### src/rtl/block_variance_calc.sv
// rtl/block_variance_calc.sv - per-block mean/variance statistics stage
//
// Purpose:
//   Accumulates one block of TOTAL_SAMPLES unsigned pixel samples, then produces
//   the block mean floor(sum/N) and variance floor(sumsq/N) - mean^2 through a
//   two-stage result pipe that is independent of the accumulation FSM.
//
// Ports:
//   clk            - rising-edge clock
//   rst_n          - asynchronous active-low reset
//   data_in        - pixel sample
//   data_valid     - data_in valid this cycle
//   start_data     - first sample of block (qualified by data_valid)
//   end_data       - last sample of block (qualified by data_valid)
//   mean           - block mean
//   variance       - block variance
//   variance_ready - one-cycle pulse, mean/variance/len_error valid while high
//   len_error      - closed block length differed from TOTAL_SAMPLES
//
// Optional feature macro: BLOCK_LEN_CHECK_EN (enables len_error; tied 0 otherwise)

module block_variance_calc #(
  parameter int DATA_WIDTH    = 8,
  parameter int TOTAL_SAMPLES = 64
) (
  input  logic                    clk,
  input  logic                    rst_n,
  input  logic [DATA_WIDTH-1:0]   data_in,
  input  logic                    data_valid,
  input  logic                    start_data,
  input  logic                    end_data,
  output logic [DATA_WIDTH-1:0]   mean,
  output logic [2*DATA_WIDTH-1:0] variance,
  output logic                    variance_ready,
  output logic                    len_error
);

  localparam int LOG2N = $clog2(TOTAL_SAMPLES);
  localparam int SW    = DATA_WIDTH + LOG2N;
  localparam int QW    = 2*DATA_WIDTH + LOG2N;

  typedef enum logic {IDLE, ACCUM} state_e;

  state_e                  state_q, state_d;
  logic [SW-1:0]           sum_q, sum_d;
  logic [QW-1:0]           sumsq_q, sumsq_d;

  logic                    p1_valid_q, p1_valid_d;
  logic [DATA_WIDTH-1:0]   mean_r_q, mean_r_d;
  logic [2*DATA_WIDTH-1:0] ex2_r_q, ex2_r_d;

  logic                    variance_ready_q, variance_ready_d;
  logic [DATA_WIDTH-1:0]   mean_q, mean_d;
  logic [2*DATA_WIDTH-1:0] variance_q, variance_d;

  logic                    v_start;
  logic                    v_end;
  logic                    close_fire;
  logic [2*DATA_WIDTH-1:0] x_ext;
  logic [2*DATA_WIDTH-1:0] x_sq;
  logic [SW-1:0]           x_sum_ext;
  logic [QW-1:0]           x_sq_ext;
  logic [2*DATA_WIDTH-1:0] mean_r_ext;

`ifdef BLOCK_LEN_CHECK_EN
  localparam int CW = LOG2N + 1;
  logic [CW-1:0]           cnt_q, cnt_d;
  logic                    len_r_q, len_r_d;
  logic                    len_error_q, len_error_d;
`endif

  always_comb begin
    v_start    = data_valid & start_data;
    v_end      = data_valid & end_data;
    x_ext      = {{DATA_WIDTH{1'b0}}, data_in};
    x_sq       = x_ext * x_ext;
    x_sum_ext  = {{LOG2N{1'b0}}, data_in};
    x_sq_ext   = {{LOG2N{1'b0}}, x_sq};

    state_d    = state_q;
    sum_d      = sum_q;
    sumsq_d    = sumsq_q;
    close_fire = 1'b0;

    // A start always (re)opens a block with this sample, discarding any partial one.
    if (v_start) begin
      sum_d   = x_sum_ext;
      sumsq_d = x_sq_ext;
      state_d = ACCUM;
    end else if (data_valid && state_q == ACCUM) begin
      sum_d   = sum_q + x_sum_ext;
      sumsq_d = sumsq_q + x_sq_ext;
    end

    // The closing sample is already folded into sum_d/sumsq_d, so the pipe takes those.
    if (v_end && (v_start || state_q == ACCUM)) begin
      close_fire = 1'b1;
      state_d    = IDLE;
    end

`ifdef BLOCK_LEN_CHECK_EN
    cnt_d = cnt_q;
    if (v_start) begin
      cnt_d = CW'(1);
    end else if (data_valid && state_q == ACCUM) begin
      cnt_d = (cnt_q == {CW{1'b1}}) ? cnt_q : cnt_q + CW'(1);
    end
    len_r_d     = close_fire ? (cnt_d != CW'(TOTAL_SAMPLES)) : len_r_q;
    len_error_d = p1_valid_q ? len_r_q : len_error_q;
`endif

    // Stage 1: divide by N via truncating shift.
    p1_valid_d = close_fire;
    mean_r_d   = close_fire ? sum_d[SW-1:LOG2N]   : mean_r_q;
    ex2_r_d    = close_fire ? sumsq_d[QW-1:LOG2N] : ex2_r_q;

    // Stage 2: E[x^2] - E[x]^2; cannot go negative with floor-divided terms.
    mean_r_ext       = {{DATA_WIDTH{1'b0}}, mean_r_q};
    variance_ready_d = p1_valid_q;
    mean_d           = p1_valid_q ? mean_r_q : mean_q;
    variance_d       = p1_valid_q ? (ex2_r_q - mean_r_ext * mean_r_ext) : variance_q;
  end

  always_ff @(posedge clk or negedge rst_n) begin
    if (!rst_n) begin
      state_q          <= IDLE;
      sum_q            <= '0;
      sumsq_q          <= '0;
      p1_valid_q       <= 1'b0;
      mean_r_q         <= '0;
      ex2_r_q          <= '0;
      variance_ready_q <= 1'b0;
      mean_q           <= '0;
      variance_q       <= '0;
`ifdef BLOCK_LEN_CHECK_EN
      cnt_q            <= '0;
      len_r_q          <= 1'b0;
      len_error_q      <= 1'b0;
`endif
    end else begin
      state_q          <= state_d;
      sum_q            <= sum_d;
      sumsq_q          <= sumsq_d;
      p1_valid_q       <= p1_valid_d;
      mean_r_q         <= mean_r_d;
      ex2_r_q          <= ex2_r_d;
      variance_ready_q <= variance_ready_d;
      mean_q           <= mean_d;
      variance_q       <= variance_d;
`ifdef BLOCK_LEN_CHECK_EN
      cnt_q            <= cnt_d;
      len_r_q          <= len_r_d;
      len_error_q      <= len_error_d;
`endif
    end
  end

  assign mean           = mean_q;
  assign variance       = variance_q;
  assign variance_ready = variance_ready_q;
`ifdef BLOCK_LEN_CHECK_EN
  assign len_error      = len_error_q;
`else
  assign len_error      = 1'b0;
`endif

endmodule

### config.mk
export PLATFORM = ihp-sg13g2
export DESIGN_NAME = block_variance_calc
export DESIGN_NICKNAME = d
export VERILOG_FILES = /design/src/rtl/block_variance_calc.sv
export SDC_FILE = /design/constraint.sdc
export NUM_CORES = 1
export LEC_CHECK = 0
export BUFFER_PORTS_ARGS = -buffer_cell sg13g2_buf_2
export CAP_MARGIN = 10
export CORE_MARGIN = 18
export CORE_UTILIZATION = 30
export CTS_CLUSTER_SIZE = 6
export DETAILED_ROUTE_END_ITERATION = 12
export PLACE_DENSITY = 0.5
export SYNTH_ARGS = -nofsm -noshare
export SYNTH_HDL_FRONTEND = slang
export SYNTH_SLANG_ARGS = --single-unit
export TNS_END_PERCENT = 30
### constraint.sdc
create_clock -name clk -period 3.55 [get_ports clk]
set_input_delay 0.71 -clock clk [delete_from_list [all_inputs] [get_ports clk]]
set_output_delay 0.71 -clock clk [all_outputs]
set_load 0.1 [all_outputs]
==> results of run 1 <==
## state kept, by name, summed over array words and instances (netlist names)
register        flops
ex2_r_q            16
mean                8
mean_r_q            8
p1_valid_q          1
state_q             1
sum_q              14
sumsq_q            22
variance           16
variance_ready      1
## cell families (layout without fill, tap and decap cells)
group / Yosys count / count (layout) / synth area share
AND/OR/NAND/NOR: 530 / 530 / 0.275
AO/OA/AOI/OAI: 388 / 388 / 0.237
buffers and inverters: 169 / 347 / 0.0856
XOR/XNOR: 109 / 109 / 0.0952
flip-flops: 87 / 87 / 0.257
multiplexers: 45 / 45 / 0.0503
other: 1 / 1 / 0.000437
## cell usage after synthesis (all sizes together)
cell type and number:
nor2 122, mux2 44, and3 15, nand3b 13, xnor2 86, nor4 9, nand2 145, nand4 19
a21oi 123, or2 23, or4 3, a21o 47, mux4 1, dfrbpq 87, nand2b 31, nor2b 24
o21ai 151, a221oi 34, nor3 28, inv 47, a22oi 33, and4 5, nand3 50, and2 37
or3 6, tielo 1, xor2 23, buf 122
## worst paths after layout
check                                to  slack [ps]
min in group asynchronous  variance[11]         740
max in group asynchronous   mean_r_q[3]        2100
setup / recovery             ex2_r_q[9]         220
hold / removal              variance[4]         290
setup reg to reg           variance[15]         700
hold reg to reg             variance[4]         290
## power by group through the flow
stage               Clock [uW]  Combinational [uW]  Sequential (uW)
floorplan                    0                1370             2130
global placement             0                2080             1910
detailed placement           0                2090             1910
CTS                       1050                2100             1900
global route              1090                2320             1930
finish                    1030                2110             1890
## area by class of cell
| cell class | count | area (um^2) |
|---|---|---|
| Multi-Input combinational cell | 1072 | 10900 |
| Clock buffer | 17 | 749 |
| Sequential cell | 87 | 4260 |
| Timing Repair Buffer | 274 | 2290 |
| Inverter | 47 | 258 |
| Tie cell | 1 | 7.26 |
| Clock inverter | 9 | 49.0 |
| Fill cell | 3728 | 36500 |
## repair_timing
action | 4_1_cts | 5_1_grt
setup buffers | 0 | 6
gates resized for setup | 0 | 3
endpoints found under the setup margin | 0 | 13
## layer usage
layer,vias up,GRT usage,share of wire
Metal5,-,0,0.00041
Metal4,2,0.000409,0.018
Metal3,158,0.113,0.47
Metal2,4317,0.153,0.51
Metal1,5011,-,-
## critical path, cell delays in order
cell	delay, ps
buf_2	100
and2_1	120
a221oi_1	210
buf_2	150
a21o_1	120
and3_1	130
or2_1	90
xor2_1	170
buf_2	130
a21oi_2	80
or4_1	230
and3_1	140
a221oi_1	180
o21ai_1	120
nand4_1	80
nand4_1	180
buf_4	150
buf_1	80
mux2_1	130
a22oi_1	70
a21oi_1	90
## through the flow
| stage | hold slack (ps) | total power (uW) | util | instances |
|---|---|---|---|---|
| finish | 292 | 5030 | 0.337 | 1507 |
| global route | 308 | 5340 | 0.337 | 1507 |
| CTS | 296 | 5050 | 0.336 | 1501 |
| detailed placement | 286 | 4000 | 0.322 | 1475 |
| global placement | 281 | 3990 | 0.322 | 1475 |
| floorplan | 191 | 3500 | - | 1329 |
==> flow_summary.toml, run 1 <==
[outcome]
status = "finished, violations left"
violations = "fanout limit"

[place]
dp_hpwl_um = 28900
place_congestion = 0.457
dp_slack_ps = -87.6
dpl_cell_area_mm2 = 0.0177
io_buffers = 37

[timing]
slew_violations = 0
drv_fanout = 1
setup_viol = 0
slew_headroom = 0.816
layout_min_cycle_time_ps = 3330
skew_ps = 13.2
fin_tns_setup_ps = 0
hold_viol_final = 0
fmax_mhz = 301
rsz0062_at_grt = "true"
setup_slack_ps = 223
worst_pin_slew_ps = 462
finalCritPeriodShare = 0.937

[routing]
wl_um = 36500
wl_metal4_um = 645
detail_route.first_pass.iterations = 5
drt_iter0_markers = 524
drc_errors = 0
dr_wl_metal3_um = 17300
vias_per_cell = 6.30
drt-metal2-wl_um = 18500
vias = 9488
ant_nets = 0
post_drt_wl_per_cell_um = 24.2

[floorplan]
die_area_mm2 = 0.0736
num_tap_cells = 0
design.core.area_mm2 = 0.0550
die_w_um = 271
fp-row-count = 62
ios = 39
start_util = 0.302
die_y_um = 271

[power]
p_comb_frac = 0.419
p_int_uw = 3220
leakagePower_uw = 2.34
power_density_mw_per_mm2 = 271
power_switching_uw = 1810
ir_drop_v = 0.00268
p_clk_frac = 0.204
netSwitchingFraction = 0.360
power_frac_seq = 0.377

[setup_path]
critPathKind = "input pin to flop"
end_kind = "flop"
startpoint_type = "input pin"
crit_required_ps = 3720
startpoint = "data_in[1]"
critPathMaxFanout = 8
reg2reg_depth = 17
arrival_ps = 3500
regToRegStartpoint = "mean_r_q[0]"

[synthesis]
synth_area_leaders = "dfrbpq_1 (26%), o21ai_1 (8.2%), xnor2_1 (7.5%), a21oi_1 (6.7%), nand2_1 (6.2%)"
synth_top_area_cell = "dfrbpq_1"
synth_cells = 1329
synth_top_area_frac = 0.257
ys_types = 36
syn_nets = 1342
seq_area_frac_synth = 0.257
syn_area_mm2 = 0.0166
ys_ff_latch = 87
avgSynthCellArea_um2 = 12.5
yosysWarnings = 1

[global_routing]
antenna_found_initial = 0
grt_pass1_wl_um = 58700
grt-ovfl-total = 0
grt_max_degree = 17
grt_usage = 0.0656
grt_pass1_vias = 9492

[finish]
syn_to_final_growth_pct = 11.6
drive_gt1_frac = 0.0637
fin_nets = 1513
final_common_cell = "buf_1"
final_cell_mix = "buf_1 (205), o21ai_1 (151), nand2_1 (141), nor2_1 (121), a21oi_1 (121)"
design_area_mm2 = 0.0186
n_antenna_cell = 0

[hold_path]
min_path_type = "flop to flop"
holdPathStages = 2
min-delay-start = "variance[4]"

[clock_tree]
htreeDepth = 4
clock_latency_ps = 310
cts_hold_buf = 0
numCtsBuffers = 17
path_clk_slew_ps = 30
clockBufferDepth = 2
clockRootBuffer = "buf_8"
tritoncts = "built"
clock-sinks = 87

[job]
maxCapViolCount = 0
Power figures use the tool's default switching activity.
==> inputs of run 2 (changes only) <==
- CORE_MARGIN: 18 -> 20
==> run 2 against run 1 <==
The run still ends with fanout limit unresolved. Sequential power barely moved. First-iteration DRC count decreased by 19%. Critical path type unchanged. Setup slack got worse by 20 ps. Clock power about the same. Critical path depth up 3. Die area rose by 3.0%. Largest power group unchanged. Final cell count is 0.73% lower. Largest cell class unchanged. Worst hold slack got worse by 5.8 ps. Highest routed layer unchanged. Global-route usage fell by 0.40 points. Fmax fell by 0.60%.
==> flow_summary.toml, run 2 (synthesis results as in run 1) <==
[outcome]
status = "finished, violations left"
violations = "fanout limit"

[timing]
drv_fanout = 1
worst_pin_slew_ps = 466
setup_viol = 0
slew_headroom = 0.814
fmax_mhz = 299
layout_min_cycle_time_ps = 3350
skew_ps = 14.8
slew_violations = 0
hold_viol_final = 0
finalCritPeriodShare = 0.943

[clock_tree]
path_clk_slew_ps = 30
clock-sinks = 87
tritoncts = "built"
clockBufferDepth = 2
clockRootBuffer = "buf_8"
cts_hold_buf = 0
numCtsBuffers = 17
clock_latency_ps = 300
htreeDepth = 4

[routing]
vias_per_cell = 6.29
drc_errors = 0
wl_metal4_um = 875
drt_iter0_markers = 423
wl_um = 36300
post_drt_wl_per_cell_um = 24.3
detail_route.first_pass.iterations = 4
ant_nets = 0
drt-metal2-wl_um = 18000
vias = 9417
dr_wl_metal3_um = 17400

[floorplan]
die_area_mm2 = 0.0758
fp-row-count = 61
die_y_um = 275
die_w_um = 275
design.core.area_mm2 = 0.0541
ios = 39
num_tap_cells = 0
start_util = 0.307

[power]
power_switching_uw = 1800
power_density_mw_per_mm2 = 272
p_comb_frac = 0.416
ir_drop_v = 0.00423
p_int_uw = 3200
leakagePower_uw = 2.31
power_frac_seq = 0.380
netSwitchingFraction = 0.360
p_clk_frac = 0.205

[finish]
n_antenna_cell = 0
utilization = 0.340
final_common_cell = "buf_1"
largest-register = "sumsq_q"
final_cell_mix = "buf_1 (195), o21ai_1 (151), nand2_1 (141), nor2_1 (121), a21oi_1 (118)"
largest_register_ffs = 22
drive_gt1_frac = 0.0668
fin_nets = 1502
instances_no_fill = 1496
syn_to_final_growth_pct = 10.7

[global_routing]
grt_max_degree = 17
grt_pass1_wl_um = 57500
grt_pass1_vias = 9316
global_route.usage.metal4 = 0.0000563
gr-max-usage-layer = "Metal2"
grt_use_metal3 = 0.109
grt-ovfl-total = 0
grt_usage = 0.0616
antenna_found_initial = 0
gr-usage-metal2 = 0.139

[setup_path]
crit_required_ps = 3720
critPathKind = "input pin to flop"
critPathMaxFanout = 8
arrival_ps = 3510
end_kind = "flop"
startpoint_type = "input pin"

[place]
place_congestion = 0.477
dp_hpwl_um = 28800
io_buffers = 37
dp_cells = 1459

[hold_path]
min_path_type = "flop to flop"

[job]
maxCapViolCount = 0
-- run 2: cell count changes in the layout (fill, tap and decap cells not counted), moves of 2 or more --
| cell | change |
|---|---|
| buf_1 | -10 |
| buf_4 | -2 |
| a21oi_1 | -3 |
| buf_2 | +7 |
| buf_8 | -6 |
| a21oi_2 | +3 |
-- run 2: worst max-delay path, stage by stage --
cell and delay, ps:
buf_2 110, buf_8 100, buf_4 100, buf_4 110, buf_2 90, nor2b_1 110, o21ai_1 70, a21oi_1 120
or3_1 150, buf_1 100, nand2_2 80, a21oi_1 100, xnor2_1 140, nand2_2 100, a221oi_1 250, nor2_2 100
o21ai_1 160, nand4_1 150, nand4_1 100, buf_4 130, buf_4 100, mux2_1 150, a22oi_1 100, a21oi_1 80
-- run 2: repair_timing --
item,in CTS,in global routing
gates resized for setup,0,16
setup endpoints to repair,0,17
setup buffers,0,11
hold endpoints to repair,0,0
-- run 2: layout make-up --
| cell class | count | area [um^2] |
|---|---|---|
| sequential | 87 | 4260 |
| clock inverter | 9 | 49.0 |
| timing repair buffer | 263 | 2110 |
| clock buffer | 17 | 749 |
| fill | 3629 | 35700 |
| inverter | 47 | 258 |
| tie | 1 | 7.26 |
| multi-input combinational | 1072 | 11000 |
-- run 2: path summary, 6_finish.rpt --
check                               end  slack (ps)        start  depth (start not counted)
max                          ex2_r_q[9]         200   data_in[2]                         24
min                         variance[4]         290  variance[4]                          2
max reg2reg                variance[15]         670  mean_r_q[1]                         18
min reg2reg                 variance[4]         290  variance[4]                          2
max in group asynchronous   mean_r_q[2]        2110        rst_n                          4
min in group asynchronous     sum_q[12]         710        rst_n                          1
-- run 2: metal layers --
metal | share of wire | up-vias
Metal5 | 0.00096 | -
Metal4 | 0.024 | 2
Metal2 | 0.50 | 4265
Metal3 | 0.48 | 168
Metal1 | - | 4982
-- run 2: power groups by stage --
| stage | registers, uW | logic [uW] | clock network [uW] |
|---|---|---|---|
| after floorplan | 2130 | 1370 | 0 |
| after global placement | 1910 | 2040 | 0 |
| after detailed placement | 1910 | 2050 | 0 |
| after CTS | 1900 | 2060 | 1040 |
| after global routing | 1930 | 2270 | 1080 |
| final | 1900 | 2080 | 1020 |
-- run 2: per-stage QoR --
step / total power [uW] / hold slack [ps] / worst slack [ps] / setup TNS (ps) / instance area (um^2)
floorplan: 3500 / 191 / 368 / 0 / 16600
global placement: 3960 / 282 / -89.6 / -651 / 17500
detailed placement: 3960 / 284 / -218 / -1990 / 17500
CTS: 5000 / 292 / 75.4 / 0 / 18300
global route: 5290 / 306 / -16.1 / -16.1 / 18400
finish: 5000 / 286 / 203 / 0 / 18400
==> inputs of run 3 (changes only) <==
- CORE_UTILIZATION: 30 -> 50
- GPL_ROUTABILITY_DRIVEN: default -> 0
- PLACE_DENSITY: 0.5 -> 0.74
==> run 3 against run 2 <==
The run still ends with fanout limit unresolved. Setup slack gained 85 ps. Critical path depth shrank 3. Sequential power is essentially flat. Highest routed layer is now Metal4. Combinational power shrank 2%. Total power shrank 1.2%. Clock skew shrank 4.9 ps. Clock power is essentially flat. Largest power group unchanged. Register-to-register slack is essentially flat. Worst hold slack gained 6.9 ps.
==> flow_summary.toml, run 3 (synthesis results as in run 1) <==
[job]
maxCapViolCount = 0

[floorplan]
die_y_um = 222
num_tap_cells = 0
start_util = 0.514
die_area_mm2 = 0.0494
fp-row-count = 47
ios = 39
die_w_um = 222
design.core.area_mm2 = 0.0323

[timing]
fin_hold_ws_ps = 293
setup_viol = 0
hold_viol_final = 0
skew_ps = 9.84
fmax_mhz = 307
slew_violations = 0
finalCritPeriodShare = 0.919
fin_tns_setup_ps = 0
layout_min_cycle_time_ps = 3260
worst_pin_slew_ps = 468
slew_headroom = 0.813
rsz0062_at_grt = "false"
drv_fanout = 1

[finish]
fin_nets = 1467
largest_register_ffs = 22
final_common_cell = "buf_1"
n_antenna_cell = 0
final_cell_mix = "buf_1 (171), o21ai_1 (151), nand2_1 (141), nor2_1 (122), a21oi_1 (122)"
design_area_mm2 = 0.0181
syn_to_final_growth_pct = 8.91
register_area_mm2 = 0.00426
multi_input_area_mm2 = 0.0109
largest-register = "sumsq_q"
n_fill_cell = 1889
drive_gt1_frac = 0.0561

[setup_path]
crit_required_ps = 3720
startpoint_type = "input pin"
critPathMaxFanout = 8
cp_slowest_cell = "nor4_1"
arrival_ps = 3430
end_kind = "flop"
critical_path.cell_chain = "buf_2 -> buf_1 -> nand3b_1 -> a21o_1 -> a221oi_1 -> nor4_1 -> xnor2_1 -> a21oi_1 -> buf_1 -> nor3_1 -> o21ai_1 -> and3_1 -> a221oi_1 -> o21ai_1 -> nand4_1 -> nand4_1 -> buf_4 -> buf_2 -> mux2_1 -> a22oi_1 -> a21oi_1"
worst_path_largest_cell_delay_ps = 240
critPathKind = "input pin to flop"

[place]
dp_hpwl_um = 26300
io_buffers = 37
dpl_cell_area_mm2 = 0.0173

[routing]
detail_route.first_pass.iterations = 4
vias = 9549
drt_iter0_markers = 548
vias_per_cell = 6.54
drc_errors = 0
wl_um = 33500
ant_nets = 0
post_drt_wl_per_cell_um = 22.9

[outcome]
status = "finished, violations left"
violations = "fanout limit"

[global_routing]
antenna_found_initial = 0
grt_max_degree = 17
grt_pass1_vias = 9174
grt_usage = 0.0899
grt-ovfl-total = 0
grt_pass1_wl_um = 54200

[clock_tree]
clock_latency_ps = 300
htreeDepth = 4
numCtsBuffers = 17
path_clk_slew_ps = 30
clock-sinks = 87
clockRootBuffer = "buf_8"
clockBufferDepth = 2
tritoncts = "built"

[power]
leakagePower_uw = 0.971
power_density_mw_per_mm2 = 273
ir_drop_v = 0.0127

[hold_path]
min_path_type = "flop to flop"
==> run 3: changes by cell type in the layout (fill, tap and decap cells not counted) <==
cell | previous run | this run
buf_8 | 5 | 6
nor2b_2 | 1 | 0
nor2b_1 | 23 | 24
a21oi_1 | 118 | 122
buf_2 | 60 | 49
nor2_2 | 1 | 0
buf_1 | 195 | 171
buf_4 | 4 | 3
nor4_1 | 8 | 9
nor2_1 | 121 | 122
a21oi_2 | 5 | 1
nor4_2 | 1 | 0
==> run 3: power by group <==
part / switching [uW] / internal (uW)
registers: 178 / 1710
logic: 1280 / 765
clock network: 316 / 682
==> run 3: area by class of cell <==
| type | instances | area share |
|---|---|---|
| Clock buffer | 17 | 0.0414 |
| Inverter | 47 | 0.0142 |
| Timing Repair Buffer | 228 | 0.102 |
| Sequential cell | 87 | 0.236 |
| Multi-Input combinational cell | 1072 | 0.604 |
| Clock inverter | 9 | 0.00271 |
| Tie cell | 1 | 0.000401 |
==> run 3: repair_timing <==
action,in CTS,in global routing
setup buffers,0,1
hold buffers,0,0
resized for setup,0,1
setup endpoints to repair,0,3
==> run 3: stage by stage <==
step	util	setup slack, ps	total power [uW]	instances
detailed placement	0.535	-13.1	3910	1434
global route	0.560	27.3	5210	1461
global placement	0.535	90.7	3860	1434
finish	0.560	288	4940	1461
CTS	0.560	276	4930	1460
floorplan	-	368	3500	1329
==> run 3: worst max-delay path, delay by kind of cell <==
| kind | cells | cell delay [ps] |
|---|---|---|
| xor+xnor | 1 | 220 |
| simple gates | 6 | 810 |
| mux | 1 | 140 |
| compound gates | 8 | 980 |
| buf+inv | 5 | 570 |
==> run 3: final timing paths <==
check	startpoint	slack, ps	to	cells after the start
worst min register to register	variance[4]	290	variance[4]	2
min in group asynchronous	rst_n	650	sumsq_q[17]	1
worst min-delay path	variance[4]	290	variance[4]	2
worst max-delay path	data_in[1]	290	ex2_r_q[9]	21
max in group asynchronous	rst_n	2100	p1_valid_q	4
worst max register to register	mean_r_q[1]	680	variance[15]	18
==> run 3: per-layer routing <==
| metal | part of all wire | up-vias | wire (um) | track usage |
|---|---|---|---|---|
| Metal5 | 0 | - | 0 | 0 |
| Metal4 | 0.037 | 0 | 1240 | 0.00117 |
| Metal3 | 0.46 | 241 | 15500 | 0.149 |
| Metal2 | 0.50 | 4383 | 16800 | 0.217 |
| Metal1 | - | 4925 | - | - |
